## config.mk

```make
export PLATFORM = asap7
export DESIGN_NAME = bsg_dfi_clk_gate_ctrl_flat
export DESIGN_NICKNAME = d
export VERILOG_FILES = /design/src/rtl/bsg_dfi_clk_gate_ctrl_if.sv /design/src/rtl/bsg_dfi_clk_gate_ctrl.sv /design/src/flat_wrapper.sv
export SDC_FILE = /design/constraint.sdc
export NUM_CORES = 1
export LEC_CHECK = 0
export BUFFER_PORTS_ARGS = -buffer_cell BUFx4_ASAP7_75t_R
export CAP_MARGIN = 10
export CORE_MARGIN = 1
export CORE_UTILIZATION = 45
export CORNER = TC
export CTS_BUF_LIST = BUFx2_ASAP7_75t_R BUFx4_ASAP7_75t_R BUFx8_ASAP7_75t_R
export CTS_CLUSTER_SIZE = 30
export DETAILED_ROUTE_END_ITERATION = 16
export GPL_ROUTABILITY_DRIVEN = 0
export PLACE_DENSITY = 0.68
export SETUP_SLACK_MARGIN = 5.0
export SLEW_MARGIN = 30
export SYNTH_ARGS = -nofsm -noshare
export SYNTH_HDL_FRONTEND = slang
export SYNTH_SLANG_ARGS = --single-unit
export TNS_END_PERCENT = 10
```

## constraint.sdc

```tcl
# times in ps, capacitances in fF
create_clock -name clk_i -period 620 [get_ports clk_i]
set_input_delay 124 -clock clk_i [delete_from_list [all_inputs] [get_ports clk_i]]
set_output_delay 124 -clock clk_i [all_outputs]
set_load 5 [all_outputs]
```

## src/rtl/bsg_dfi_clk_gate_ctrl_if.sv

```systemverilog
// Handshake and status bundle between the AXI-side FIFO and the DFI user clock gate sequencer.
// The master side drives FIFO status and software controls. The slave side is the sequencer.
interface bsg_dfi_clk_gate_ctrl_if #(
  parameter int unsigned err_cnt_width_p = 8
);
  logic                       fifo_error;
  logic                       dfi_edge;
  logic                       fifo_empty;
  logic                       sw_clear;
  logic                       user_clk_gate;
  logic                       fifo_flush;
  logic                       user_reset;
  logic                       busy;
  logic [err_cnt_width_p-1:0] err_count;
  logic                       timeout;

  modport master (
    output fifo_error, dfi_edge, fifo_empty, sw_clear,
    input  user_clk_gate, fifo_flush, user_reset, busy, err_count, timeout
  );

  modport slave (
    input  fifo_error, dfi_edge, fifo_empty, sw_clear,
    output user_clk_gate, fifo_flush, user_reset, busy, err_count, timeout
  );
endinterface

```

## src/rtl/bsg_dfi_clk_gate_ctrl.sv

```systemverilog
// Recovery sequencer for the DFI-to-AXI user clock gate (AXI clock domain).
// Optional DRAIN timeout enabled by defining BSG_DFI_CLK_GATE_CTRL_TIMEOUT_EN.
module bsg_dfi_clk_gate_ctrl #(
  parameter int unsigned reset_cycles_p  = 16,
  parameter int unsigned drain_timeout_p = 1024,
  parameter int unsigned err_cnt_width_p = 8
) (
  input logic                         clk_i,
  input logic                         reset_n_i,
  bsg_dfi_clk_gate_ctrl_if.slave      ctrl
);

`ifdef BSG_DFI_CLK_GATE_CTRL_TIMEOUT_EN
  localparam int unsigned cnt_limit_lp =
      (reset_cycles_p > drain_timeout_p) ? reset_cycles_p : drain_timeout_p;
`else
  localparam int unsigned cnt_limit_lp = reset_cycles_p;
`endif
  localparam int unsigned cnt_width_lp = $clog2(cnt_limit_lp + 1);

  if (reset_cycles_p < 1) begin : g_bad_reset_cycles
    $error("reset_cycles_p must be at least 1");
  end
  if (drain_timeout_p < 1) begin : g_bad_drain_timeout
    $error("drain_timeout_p must be at least 1");
  end

  typedef enum logic [2:0] {StIdle, StArm, StDrain, StRst, StRel} state_e;

  state_e                     state_q, state_d;
  logic [cnt_width_lp-1:0]    cnt_q, cnt_d;
  logic [err_cnt_width_p-1:0] err_q, err_d;
  logic                       start;
`ifdef BSG_DFI_CLK_GATE_CTRL_TIMEOUT_EN
  logic                       timeout_q, timeout_d;
  logic                       timeout_set;
`endif

  always_comb begin
    state_d = state_q;
    cnt_d   = cnt_q;
    start   = 1'b0;
`ifdef BSG_DFI_CLK_GATE_CTRL_TIMEOUT_EN
    timeout_set = 1'b0;
`endif
    unique case (state_q)
      StIdle: begin
        if (ctrl.fifo_error) begin
          state_d = StArm;
          start   = 1'b1;
        end
      end
      StArm: begin
        if (ctrl.dfi_edge) begin
          state_d = StDrain;
          cnt_d   = '0;
        end
      end
      StDrain: begin
`ifdef BSG_DFI_CLK_GATE_CTRL_TIMEOUT_EN
        cnt_d = cnt_q + 1'b1;
`endif
        // An empty FIFO wins over a same-cycle timeout: normal exit, flag untouched
        if (ctrl.fifo_empty) begin
          state_d = StRst;
          cnt_d   = '0;
        end
`ifdef BSG_DFI_CLK_GATE_CTRL_TIMEOUT_EN
        else if (cnt_q == cnt_width_lp'(drain_timeout_p - 1)) begin
          state_d     = StRst;
          cnt_d       = '0;
          timeout_set = 1'b1;
        end
`endif
      end
      StRst: begin
        if (cnt_q == cnt_width_lp'(reset_cycles_p - 1)) begin
          state_d = StRel;
          cnt_d   = '0;
        end else begin
          cnt_d = cnt_q + 1'b1;
        end
      end
      StRel: begin
        if (ctrl.dfi_edge) begin
          state_d = StIdle;
        end
      end
      default: begin
        state_d = StIdle;
        cnt_d   = '0;
      end
    endcase
  end

  always_comb begin
    err_d = err_q;
    if (start && (err_q != '1)) begin
      err_d = err_q + 1'b1;
    end
    if (ctrl.sw_clear) begin
      err_d = '0;
    end
  end

`ifdef BSG_DFI_CLK_GATE_CTRL_TIMEOUT_EN
  always_comb begin
    timeout_d = timeout_q | timeout_set;
    if (ctrl.sw_clear) begin
      timeout_d = 1'b0;
    end
  end
`endif

  always_ff @(posedge clk_i) begin
    if (!reset_n_i) begin
      state_q <= StIdle;
      cnt_q   <= '0;
      err_q   <= '0;
    end else begin
      state_q <= state_d;
      cnt_q   <= cnt_d;
      err_q   <= err_d;
    end
  end

`ifdef BSG_DFI_CLK_GATE_CTRL_TIMEOUT_EN
  always_ff @(posedge clk_i) begin
    if (!reset_n_i) begin
      timeout_q <= 1'b0;
    end else begin
      timeout_q <= timeout_d;
    end
  end

  assign ctrl.timeout = timeout_q;
`else
  assign ctrl.timeout = 1'b0;
`endif

  assign ctrl.busy          = (state_q != StIdle);
  assign ctrl.user_clk_gate = (state_q == StDrain) || (state_q == StRst) || (state_q == StRel);
  assign ctrl.fifo_flush    = (state_q == StDrain);
  assign ctrl.user_reset    = (state_q == StRst);
  assign ctrl.err_count     = err_q;

endmodule

```

## src/flat_wrapper.sv

```systemverilog
// flat-port wrapper written by rule: the top's interface ports become plain ports
module bsg_dfi_clk_gate_ctrl_flat 
#(
  parameter int unsigned reset_cycles_p  = 16,
  parameter int unsigned drain_timeout_p = 1024,
  parameter int unsigned err_cnt_width_p = 8
)
  (clk_i, reset_n_i, ctrl_fifo_error, ctrl_dfi_edge, ctrl_fifo_empty, ctrl_sw_clear, ctrl_user_clk_gate, ctrl_fifo_flush, ctrl_user_reset, ctrl_busy, ctrl_err_count, ctrl_timeout);
  bsg_dfi_clk_gate_ctrl_if #(.err_cnt_width_p(err_cnt_width_p)) ctrl_i ();
  input logic clk_i;
  input logic reset_n_i;
  input wire logic [$bits(ctrl_i.fifo_error)-1:0] ctrl_fifo_error;
  input wire logic [$bits(ctrl_i.dfi_edge)-1:0] ctrl_dfi_edge;
  input wire logic [$bits(ctrl_i.fifo_empty)-1:0] ctrl_fifo_empty;
  input wire logic [$bits(ctrl_i.sw_clear)-1:0] ctrl_sw_clear;
  output wire logic [$bits(ctrl_i.user_clk_gate)-1:0] ctrl_user_clk_gate;
  output wire logic [$bits(ctrl_i.fifo_flush)-1:0] ctrl_fifo_flush;
  output wire logic [$bits(ctrl_i.user_reset)-1:0] ctrl_user_reset;
  output wire logic [$bits(ctrl_i.busy)-1:0] ctrl_busy;
  output wire logic [$bits(ctrl_i.err_count)-1:0] ctrl_err_count;
  output wire logic [$bits(ctrl_i.timeout)-1:0] ctrl_timeout;
  assign ctrl_i.fifo_error = ctrl_fifo_error;
  assign ctrl_i.dfi_edge = ctrl_dfi_edge;
  assign ctrl_i.fifo_empty = ctrl_fifo_empty;
  assign ctrl_i.sw_clear = ctrl_sw_clear;
  assign ctrl_user_clk_gate = ctrl_i.user_clk_gate;
  assign ctrl_fifo_flush = ctrl_i.fifo_flush;
  assign ctrl_user_reset = ctrl_i.user_reset;
  assign ctrl_busy = ctrl_i.busy;
  assign ctrl_err_count = ctrl_i.err_count;
  assign ctrl_timeout = ctrl_i.timeout;
  bsg_dfi_clk_gate_ctrl #(.reset_cycles_p(reset_cycles_p), .drain_timeout_p(drain_timeout_p), .err_cnt_width_p(err_cnt_width_p)) u_core (.clk_i(clk_i), .reset_n_i(reset_n_i), .ctrl(ctrl_i));
endmodule
```

==> flow_summary.json, run 1 <==
{
  "number_of_cells_upsized_or_downsized_after_cts": 0,
  "cp_data_arrival_time_ps": 263,
  "worstPathCellList": "INVx1 -> AND3x1 -> BUFx4",
  "most-common-layout-cells": "INVx1_ASAP7_75t_R (21), BUFx4_ASAP7_75t_R (17), DFFHQNx1_ASAP7_75t_R (16)",
  "final_nets": 135,
  "floorplan_row_count": 19,
  "ctsHoldBuffers": 0,
  "post_route_antenna_net_violation_count": 0,
  "first_iter_violations": 39,
  "worstSetupPathType": "reg -> out",
  "ff2ff_setup_slack_ps": 355,
  "wirelength_um": 216,
  "register_area_um2": 4.67,
  "antenna-diode-count": 0,
  "clkTransAtPathRegs_ps": 29,
  "synth-async-reset-ratio_pct": 0,
  "min_path_cells": 2,
  "hold_class": "reg -> reg",
  "grt_pass1_wl_um": 373,
  "syn_area_um2": 13.3,
  "fillCellCount": 159,
  "design.die.area_um2": 55.2,
  "critical_path.reg2reg.startpoint": "u_core.state_q[2]",
  "synth_flop_cell": "DFFHQNx1_ASAP7_75t_R",
  "gr_ovfl_total": 0,
  "max_stage_delay_ps": 83,
  "relSlewSlack_pct": 67.6,
  "drt_drc_violations_left": 0,
  "worst_setup_path_start_kind": "flop",
  "drtPass1Iterations": 2,
  "leakagePower_nw": 15.0,
  "placement.io_buffers": 17,
  "yosysWarningCount": 1,
  "clock_tree.buffer_depth": 2,
  "cp-end-kind": "primary output",
  "max_slew.worst_pin.slew_ps": 104,
  "floorplan.core_area_um2": 27.7,
  "place.detailed.hpwl_um": 160,
  "cts_tree": "done",
  "multi_input_comb_area_um2": 7.03,
  "area.growth.synth_to_final_pct": 19.8,
  "slowest_stage_cell_on_the_critical_path": "DFFHQNx1_ASAP7_75t_R",
  "cts-root-buf": "BUFx2_ASAP7_75t_R",
  "fin_tns_setup_ps": 0,
  "clock_sink_count": 16,
  "cts_setup_buffers": 0,
  "worst-r2r-cell-count": 5,
  "status": "completed",
  "die_boundary_width_um": 7.43,
  "netlist-cell-type-count": 27,
  "worstHoldStart": "u_core.ctrl.err_count[3]",
  "hold_viol_final": 0,
  "period_utilization_pct": 62.4,
  "first_global_vias": 896,
  "grt_start_max_net_pins": 15,
  "max_freq_mhz": 2580,
  "routed_via_density": 5.93,
  "hold_path_end": "u_core.ctrl.err_count[3]",
  "rsz0062_at_grt": "no",
  "mappedNetlistNets": 119,
  "finClkSkew_ps": 3.31,
  "path_max_fanout": 11,
  "final_standard_cell_utilization_of_the_core_pct": 57.4,
  "power_density_nw_per_um2": 5120,
  "required_time_of_the_critical_path_ps": 496,
  "boundaryPins": 19,
  "irDropWorstVdd_uv": 2340,
  "cts-buffers-inserted": 3,
  "synth_sequential_area_ratio_pct": 35.2,
  "floorplan.initialDensity_pct": 47.9,
  "drive_gt1_share_pct": 32.8,
  "postSynthCellCount": 113,
  "min_cycle_time_layout_ps": 387,
  "setup_violations_final": 0,
  "vias": 984,
  "ys_seq_elements": 16,
  "h-tree-depth": 1,
  "all_layer_gr_usage_pct": 4.95,
  "maxCapViolCount": 0,
  "worst_skew_pair.late_latency_ps": 44,
  "postSynthAreaPerCell_um2": 0.117,
  "worstReg2RegEnd": "u_core.state_q[0]",
  "most_common_library_cell_in_the_layout_ignoring_fill_and_taps": "INVx1_ASAP7_75t_R",
  "fin_hold_ws_ps": 74.2,
  "timing_max_transition_violations_final": 0,
  "detail_route.wl_per_cell_um": 1.30,
  "die_h_um": 7.43
}
[state kept, by name, summed over array words and instances (netlist names)]
register / cells
u_core.cnt_q: 5
u_core.ctrl.err_count: 8
u_core.state_q: 3
[Yosys cell counts, types with 2 or more instances]
cell                  count  area share [%]
AND4x1_ASAP7_75t_R        4             3.1
OA21x2_ASAP7_75t_R        2             1.5
OAI21x1_ASAP7_75t_R       2             1.8
INVx1_ASAP7_75t_R        21             6.9
AO22x1_ASAP7_75t_R        2             2.0
NAND2x1_ASAP7_75t_R       7             4.6
AND3x1_ASAP7_75t_R        7             4.6
BUFx6f_ASAP7_75t_R        2             2.2
AO32x1_ASAP7_75t_R        2             1.8
BUFx2_ASAP7_75t_R         2             1.1
OR4x1_ASAP7_75t_R         4             3.1
AND3x2_ASAP7_75t_R        2             1.5
BUFx3_ASAP7_75t_R         2             1.3
AND2x2_ASAP7_75t_R        3             2.0
DFFHQNx1_ASAP7_75t_R     16              35
NOR2x1_ASAP7_75t_R        3             2.0
AO21x1_ASAP7_75t_R        8             5.3
OA211x2_ASAP7_75t_R       8             7.0
OR3x1_ASAP7_75t_R         8             5.3
[power by group]
group	total, mW	switching [mW]	internal (mW)
logic	0.0247	0.0124	0.0123
clock network	0.0201	0.00971	0.0104
registers	0.0366	0.00384	0.0327
total	0.0814	0.0259	0.0554
[worst max-delay path by stage]
stage                                  from              end  slack, ps  depth (start not counted)
after floorplan           u_core.state_q[0]  ctrl_user_reset        333                          4
after global placement    u_core.state_q[1]  ctrl_user_reset        291                          3
after detailed placement  u_core.state_q[1]  ctrl_user_reset        287                          3
after CTS                 u_core.state_q[1]  ctrl_user_reset        234                          3
after global routing      u_core.state_q[1]  ctrl_user_reset        219                          3
final                     u_core.state_q[1]  ctrl_user_reset        233                          3
[worst max-delay path, delay by kind of cell (launching register included)]
kind          cells  cell delay, ps
simple gates      1              55
flops             1              83
buf+inv           2              78
[cell type report]
| type | count | share of cell area (%) |
|---|---|---|
| inverter | 21 | 5.78 |
| clock buffer | 4 | 2.48 |
| timing repair buffer | 17 | 10.9 |
| sequential | 16 | 29.4 |
| tap | 38 | 6.97 |
| tie | 1 | 0.275 |
| multi-input combinational | 69 | 44.2 |
[routing by layer]
layer  GRT usage (%)  wire length, um  vias up
M2              12.9              102      513
M1                 -                -      415
M5              1.92                6        0
M4              2.03               15       11
M3              7.68               92       45
M6                 0                0        0
M7                 0                0        -
[kinds of logic (layout without fill, tap and decap cells)]
group / count (synthesis) / in the layout / share of synthesized area (%)
flip-flops: 16 / 16 / 35.2
AO/OA/AOI/OAI: 25 / 25 / 20.4
buffers and inverters: 27 / 42 / 11.5
other: 1 / 1 / 0.330
AND/OR/NAND/NOR: 43 / 43 / 31.3
XOR/XNOR: 1 / 1 / 1.21
[per-stage QoR]
stage               cells  area, um^2  worst slack [ps]  power (mW)
floorplan             113        13.3               333      0.0588
global placement      162        15.5               291      0.0624
detailed placement    162        15.5               287      0.0627
CTS                   166        15.9               234      0.0818
global route          166        15.9               219      0.0843
finish                166        15.9               233      0.0814
(Power assumes the default switching activity.)
==> run 2: changes to the inputs <==
==> constraint.sdc (replaced) <==
# times in ps, capacitances in fF
create_clock -name clk_i -period 390 [get_ports clk_i]
set_input_delay 78 -clock clk_i [delete_from_list [all_inputs] [get_ports clk_i]]
set_output_delay 78 -clock clk_i [all_outputs]
set_load 5 [all_outputs]
==> run 2 against run 1 <==
Non-clock buffer count unchanged. Worst setup slack got worse by 180 ps. Clock-buffer cell count unchanged. Largest cell class unchanged. Via count decreased by 0.30%.
==> flow_summary.json, run 2 (synthesis results as in run 1) <==
{
  "fillCellCount": 164,
  "setup_violations_final": 0,
  "gr_ovfl_total": 0,
  "clkTransAtPathRegs_ps": 29,
  "irDropWorstVdd_uv": 3820,
  "detail_route.wl_per_cell_um": 1.28,
  "worst_setup_path_start_kind": "flop",
  "cts_setup_buffers": 0,
  "vias": 981,
  "all_layer_gr_usage_pct": 4.90,
  "number_of_non_filler_instances_in_the_completed_layout": 166,
  "ctsHoldBuffers": 0,
  "required_time_of_the_critical_path_ps": 312,
  "die_h_um": 7.43,
  "first_iter_violations": 29,
  "maxCapViolCount": 0,
  "max_slew.worst_pin.slew_ps": 102,
  "grt_pass1_wl_um": 363,
  "drive_gt1_share_pct": 32.8,
  "largest_reg_flops": 8,
  "first_global_vias": 891,
  "path_max_fanout": 11,
  "floorplan_row_count": 19,
  "routed_via_density": 5.91,
  "place.detailed.hpwl_um": 158,
  "fin_hold_ws_ps": 64.4,
  "cp-end-kind": "primary output",
  "cts-buffers-inserted": 3,
  "clock_sink_count": 16,
  "m3_wirelength_um": 85,
  "drtPass1Iterations": 3,
  "number_of_cells_upsized_or_downsized_after_cts": 0,
  "min_cycle_time_layout_ps": 340,
  "hold_class": "in -> reg",
  "clock_tree.buffer_depth": 2,
  "timing_max_transition_violations_final": 0,
  "relSlewSlack_pct": 68.2,
  "drt_drc_violations_left": 0,
  "placement.io_buffers": 17,
  "floorplan.initialDensity_pct": 47.9,
  "final_nets": 135,
  "most_common_library_cell_in_the_layout_ignoring_fill_and_taps": "INVx1_ASAP7_75t_R",
  "wirelength_um": 213,
  "post_route_antenna_net_violation_count": 0,
  "dr_wl_m4_um": 21,
  "floorplan.core_area_um2": 27.7,
  "fin_tns_setup_ps": 0,
  "most-common-layout-cells": "INVx1_ASAP7_75t_R (21), BUFx4_ASAP7_75t_R (17), DFFHQNx1_ASAP7_75t_R (16)",
  "hold_viol_final": 0,
  "final_standard_cell_utilization_of_the_core_pct": 57.4,
  "rsz0062_at_grt": "no",
  "antenna-diode-count": 0,
  "power_density_nw_per_um2": 8140,
  "grt_start_max_net_pins": 15,
  "worst_skew_pair.late_latency_ps": 44,
  "finClkSkew_ps": 3.61,
  "die_boundary_width_um": 7.43,
  "design.die.area_um2": 55.2,
  "power.total_mw": 0.129,
  "status": "completed",
  "period_utilization_pct": 87.2,
  "boundaryPins": 19,
  "leakagePower_nw": 15.0,
  "cts-root-buf": "BUFx2_ASAP7_75t_R",
  "max_freq_mhz": 2940,
  "drt-m2-wl_um": 100,
  "h-tree-depth": 1,
  "worstSetupPathType": "reg -> out",
  "place.detailed.instances": 162,
  "cts_tree": "done",
  "area.growth.synth_to_final_pct": 19.8,
  "cp_data_arrival_time_ps": 262
}
[run 2: path summary, 6_finish.rpt]
check	cells past startpoint	to	slack, ps	from
max	3	ctrl_user_reset	50	u_core.state_q[1]
min	2	u_core.state_q[1]	64	reset_n_i
max reg2reg	5	u_core.ctrl.err_count[6]	127	u_core.state_q[0]
min reg2reg	2	u_core.ctrl.err_count[3]	75	u_core.ctrl.err_count[3]
[run 2: critical path, cell delays in order, from the launching register on]
cell and delay, ps:
DFFHQNx1_ASAP7_75t_R 83, INVx1_ASAP7_75t_R 32, AND3x1_ASAP7_75t_R 55, BUFx4_ASAP7_75t_R 46
[run 2: metrics by stage]
stage,worst slack [ps],cell area (um^2)
6_report,49.7,15.9
2_1_floorplan,149,13.3
4_1_cts,48.8,15.9
3_5_place_dp,103,15.5
5_1_grt,35.6,15.9
3_3_place_gp,108,15.5
[run 2: layout make-up]
cell class,count,area (um^2),area share [%]
well taps,38,1.11,6.97
repair buffers,17,1.74,10.9
tie cells,1,0.0437,0.275
flip-flops and latches,16,4.67,29.4
inverters,21,0.919,5.78
clock buffers,4,0.394,2.48
multi-input cells,69,7.03,44.2
[run 2: power breakdown]
group,leakage (nW),switching [mW],internal [mW]
logic,11.0,0.0195,0.0195
clock network,0.443,0.0157,0.0165
registers,3.52,0.00599,0.0520
total,15.0,0.0412,0.0881
[run 2: metal layers]
| metal | up-vias | GRT usage [%] | part of all wire [%] |
|---|---|---|---|
| M6 | 0 | 0 | 0 |
| M1 | 415 | - | - |
| M5 | 0 | 2.00 | 2.8 |
| M4 | 11 | 1.67 | 9.9 |
| M3 | 52 | 7.74 | 40 |
| M2 | 503 | 12.8 | 47 |
| M7 | - | 0 | 0 |
==> run 3: changes to the inputs <==
--- a/config.mk
+++ b/config.mk
@@ -14,7 +14,7 @@
 export CTS_CLUSTER_SIZE = 30
 export DETAILED_ROUTE_END_ITERATION = 16
 export GPL_ROUTABILITY_DRIVEN = 0
-export PLACE_DENSITY = 0.68
+export PLACE_DENSITY = 0.67
 export SETUP_SLACK_MARGIN = 5.0
 export SLEW_MARGIN = 30
 export SYNTH_ARGS = -nofsm -noshare
==> constraint.sdc (replaced) <==
# times in ps, capacitances in fF
create_clock -name clk_i -period 390 [get_ports clk_i]
set_input_delay 39 -clock clk_i [delete_from_list [all_inputs] [get_ports clk_i]]
set_output_delay 39 -clock clk_i [all_outputs]
set_load 5 [all_outputs]
==> run 3 against run 2 <==
Global-route usage fell by 0.086 points. Fmax increased by 12%. Core utilization down 0.63 points. Final area down 1.1%. Register-to-register slack is essentially flat. Clock power shrank 30%. Clock skew shrank 1.0 ps. Critical path type unchanged. Largest power group unchanged.
==> flow_summary.json, run 3 (synthesis results as in run 1) <==
{
  "detail_route.wl_per_cell_um": 1.31,
  "cts-buffers-inserted": 3,
  "clkTransAtPathRegs_ps": 27,
  "drt_drc_violations_left": 0,
  "gr_ovfl_total": 0,
  "grt_pass1_wl_um": 361,
  "clock_sink_count": 16,
  "irDropWorstVdd_uv": 4100,
  "most-common-layout-cells": "INVx1_ASAP7_75t_R (21), BUFx4_ASAP7_75t_R (17), DFFHQNx1_ASAP7_75t_R (16)",
  "relSlewSlack_pct": 67.0,
  "wirelength_um": 216,
  "die_h_um": 7.43,
  "fin_tns_setup_ps": 0,
  "h-tree-depth": 1,
  "period_utilization_pct": 77.8,
  "placement.io_buffers": 17,
  "boundaryPins": 19,
  "power_density_nw_per_um2": 7620,
  "post_route_antenna_net_violation_count": 0,
  "worst_setup_path_start_kind": "flop",
  "grt_start_max_net_pins": 15,
  "design.die.area_um2": 55.2,
  "ff2ff_setup_slack_ps": 126,
  "hold_class": "in -> reg",
  "cp_data_arrival_time_ps": 264,
  "cts_setup_buffers": 0,
  "max_freq_mhz": 3300,
  "cts_tree": "done",
  "antenna-diode-count": 0,
  "area.growth.synth_to_final_pct": 18.5,
  "floorplan_row_count": 19,
  "largest_reg_flops": 8,
  "all_layer_gr_usage_pct": 4.81,
  "worstHoldStart": "reset_n_i",
  "drive_gt1_share_pct": 32.3,
  "critical_path.reg2reg.startpoint": "u_core.state_q[0]",
  "cp-end-kind": "primary output",
  "hold_path_end": "u_core.state_q[1]",
  "min_path_cells": 2,
  "worst_skew_pair.late_latency_ps": 42,
  "vias": 977,
  "die_boundary_width_um": 7.43,
  "ctsHoldBuffers": 0,
  "power.total_mw": 0.120,
  "worst-r2r-cell-count": 5,
  "routed_via_density": 5.92,
  "timing_max_transition_violations_final": 0,
  "max_slew.worst_pin.slew_ps": 106,
  "worstReg2RegEnd": "u_core.ctrl.err_count[6]",
  "floorplan.initialDensity_pct": 47.9,
  "required_time_of_the_critical_path_ps": 351,
  "setup_violations_final": 0,
  "first_iter_violations": 17,
  "cts-root-buf": "BUFx2_ASAP7_75t_R",
  "maxCapViolCount": 0,
  "most_common_library_cell_in_the_layout_ignoring_fill_and_taps": "INVx1_ASAP7_75t_R",
  "min_cycle_time_layout_ps": 303,
  "number_of_cells_upsized_or_downsized_after_cts": 0,
  "place.detailed.hpwl_um": 164,
  "path_max_fanout": 11,
  "drtPass1Iterations": 3,
  "first_global_vias": 884,
  "rsz0062_at_grt": "no",
  "worstSetupPathType": "reg -> out",
  "finClkSkew_ps": 2.57,
  "final_nets": 135,
  "hold_viol_final": 0,
  "status": "completed",
  "clock_tree.buffer_depth": 2,
  "leakagePower_nw": 14.8,
  "floorplan.core_area_um2": 27.7
}
-- run 3: per-layer routing --
layer | global-route usage (%) | vias up | wire [um]
M6 | 0 | 0 | 0
M2 | 11.1 | 519 | 92
M4 | 1.74 | 13 | 11
M7 | 0 | - | 0
M3 | 8.90 | 31 | 104
M1 | - | 414 | -
M5 | 1.85 | 0 | 7
-- run 3: critical path, cell delays in order (launching register included) --
cell,delay [ps]
DFFHQNx1_ASAP7_75t_R,83
INVx1_ASAP7_75t_R,33
AND3x1_ASAP7_75t_R,56
BUFx4_ASAP7_75t_R,47
-- run 3: area by class of cell --
| type | instances | area [um^2] |
|---|---|---|
| clock buffers | 3 | 0.219 |
| fillers | 176 | 12.0 |
| inverters | 21 | 0.919 |
| multi-input cells | 69 | 7.03 |
| flip-flops and latches | 16 | 4.67 |
| well taps | 38 | 1.11 |
| tie cells | 1 | 0.0437 |
| repair buffers | 17 | 1.74 |
-- run 3: per-stage QoR --
| step | setup WS [ps] | hold slack [ps] | util [%] | cell area [um^2] | std cells |
|---|---|---|---|---|---|
| floorplan | 150 | 62.1 | - | 13.3 | 113 |
| global placement | 127 | 74.3 | 55.9 | 15.5 | 162 |
| detailed placement | 125 | 74.3 | 55.9 | 15.5 | 162 |
| CTS | 87.5 | 25.1 | 56.7 | 15.7 | 165 |
| global route | 78.7 | 25.3 | 56.7 | 15.7 | 165 |
| finish | 86.6 | 27.9 | 56.7 | 15.7 | 165 |
-- run 3: worst max path at each step --
| stage | end | from | cells after the start |
|---|---|---|---|
| global placement | u_core.state_q[0] | u_core.state_q[2] | 5 |
| CTS | ctrl_user_reset | u_core.state_q[1] | 3 |
| global route | ctrl_user_reset | u_core.state_q[1] | 3 |
| detailed placement | u_core.state_q[0] | u_core.state_q[2] | 5 |
| finish | ctrl_user_reset | u_core.state_q[1] | 3 |
| floorplan | u_core.state_q[0] | u_core.state_q[0] | 6 |
-- run 3: power by group --
part           internal (mW)  switching (mW)  leakage [nW]  total, mW
sequential            0.0520         0.00617          3.52     0.0582
combinational         0.0196          0.0195          11.0     0.0390
clock                0.00802          0.0145         0.205     0.0225
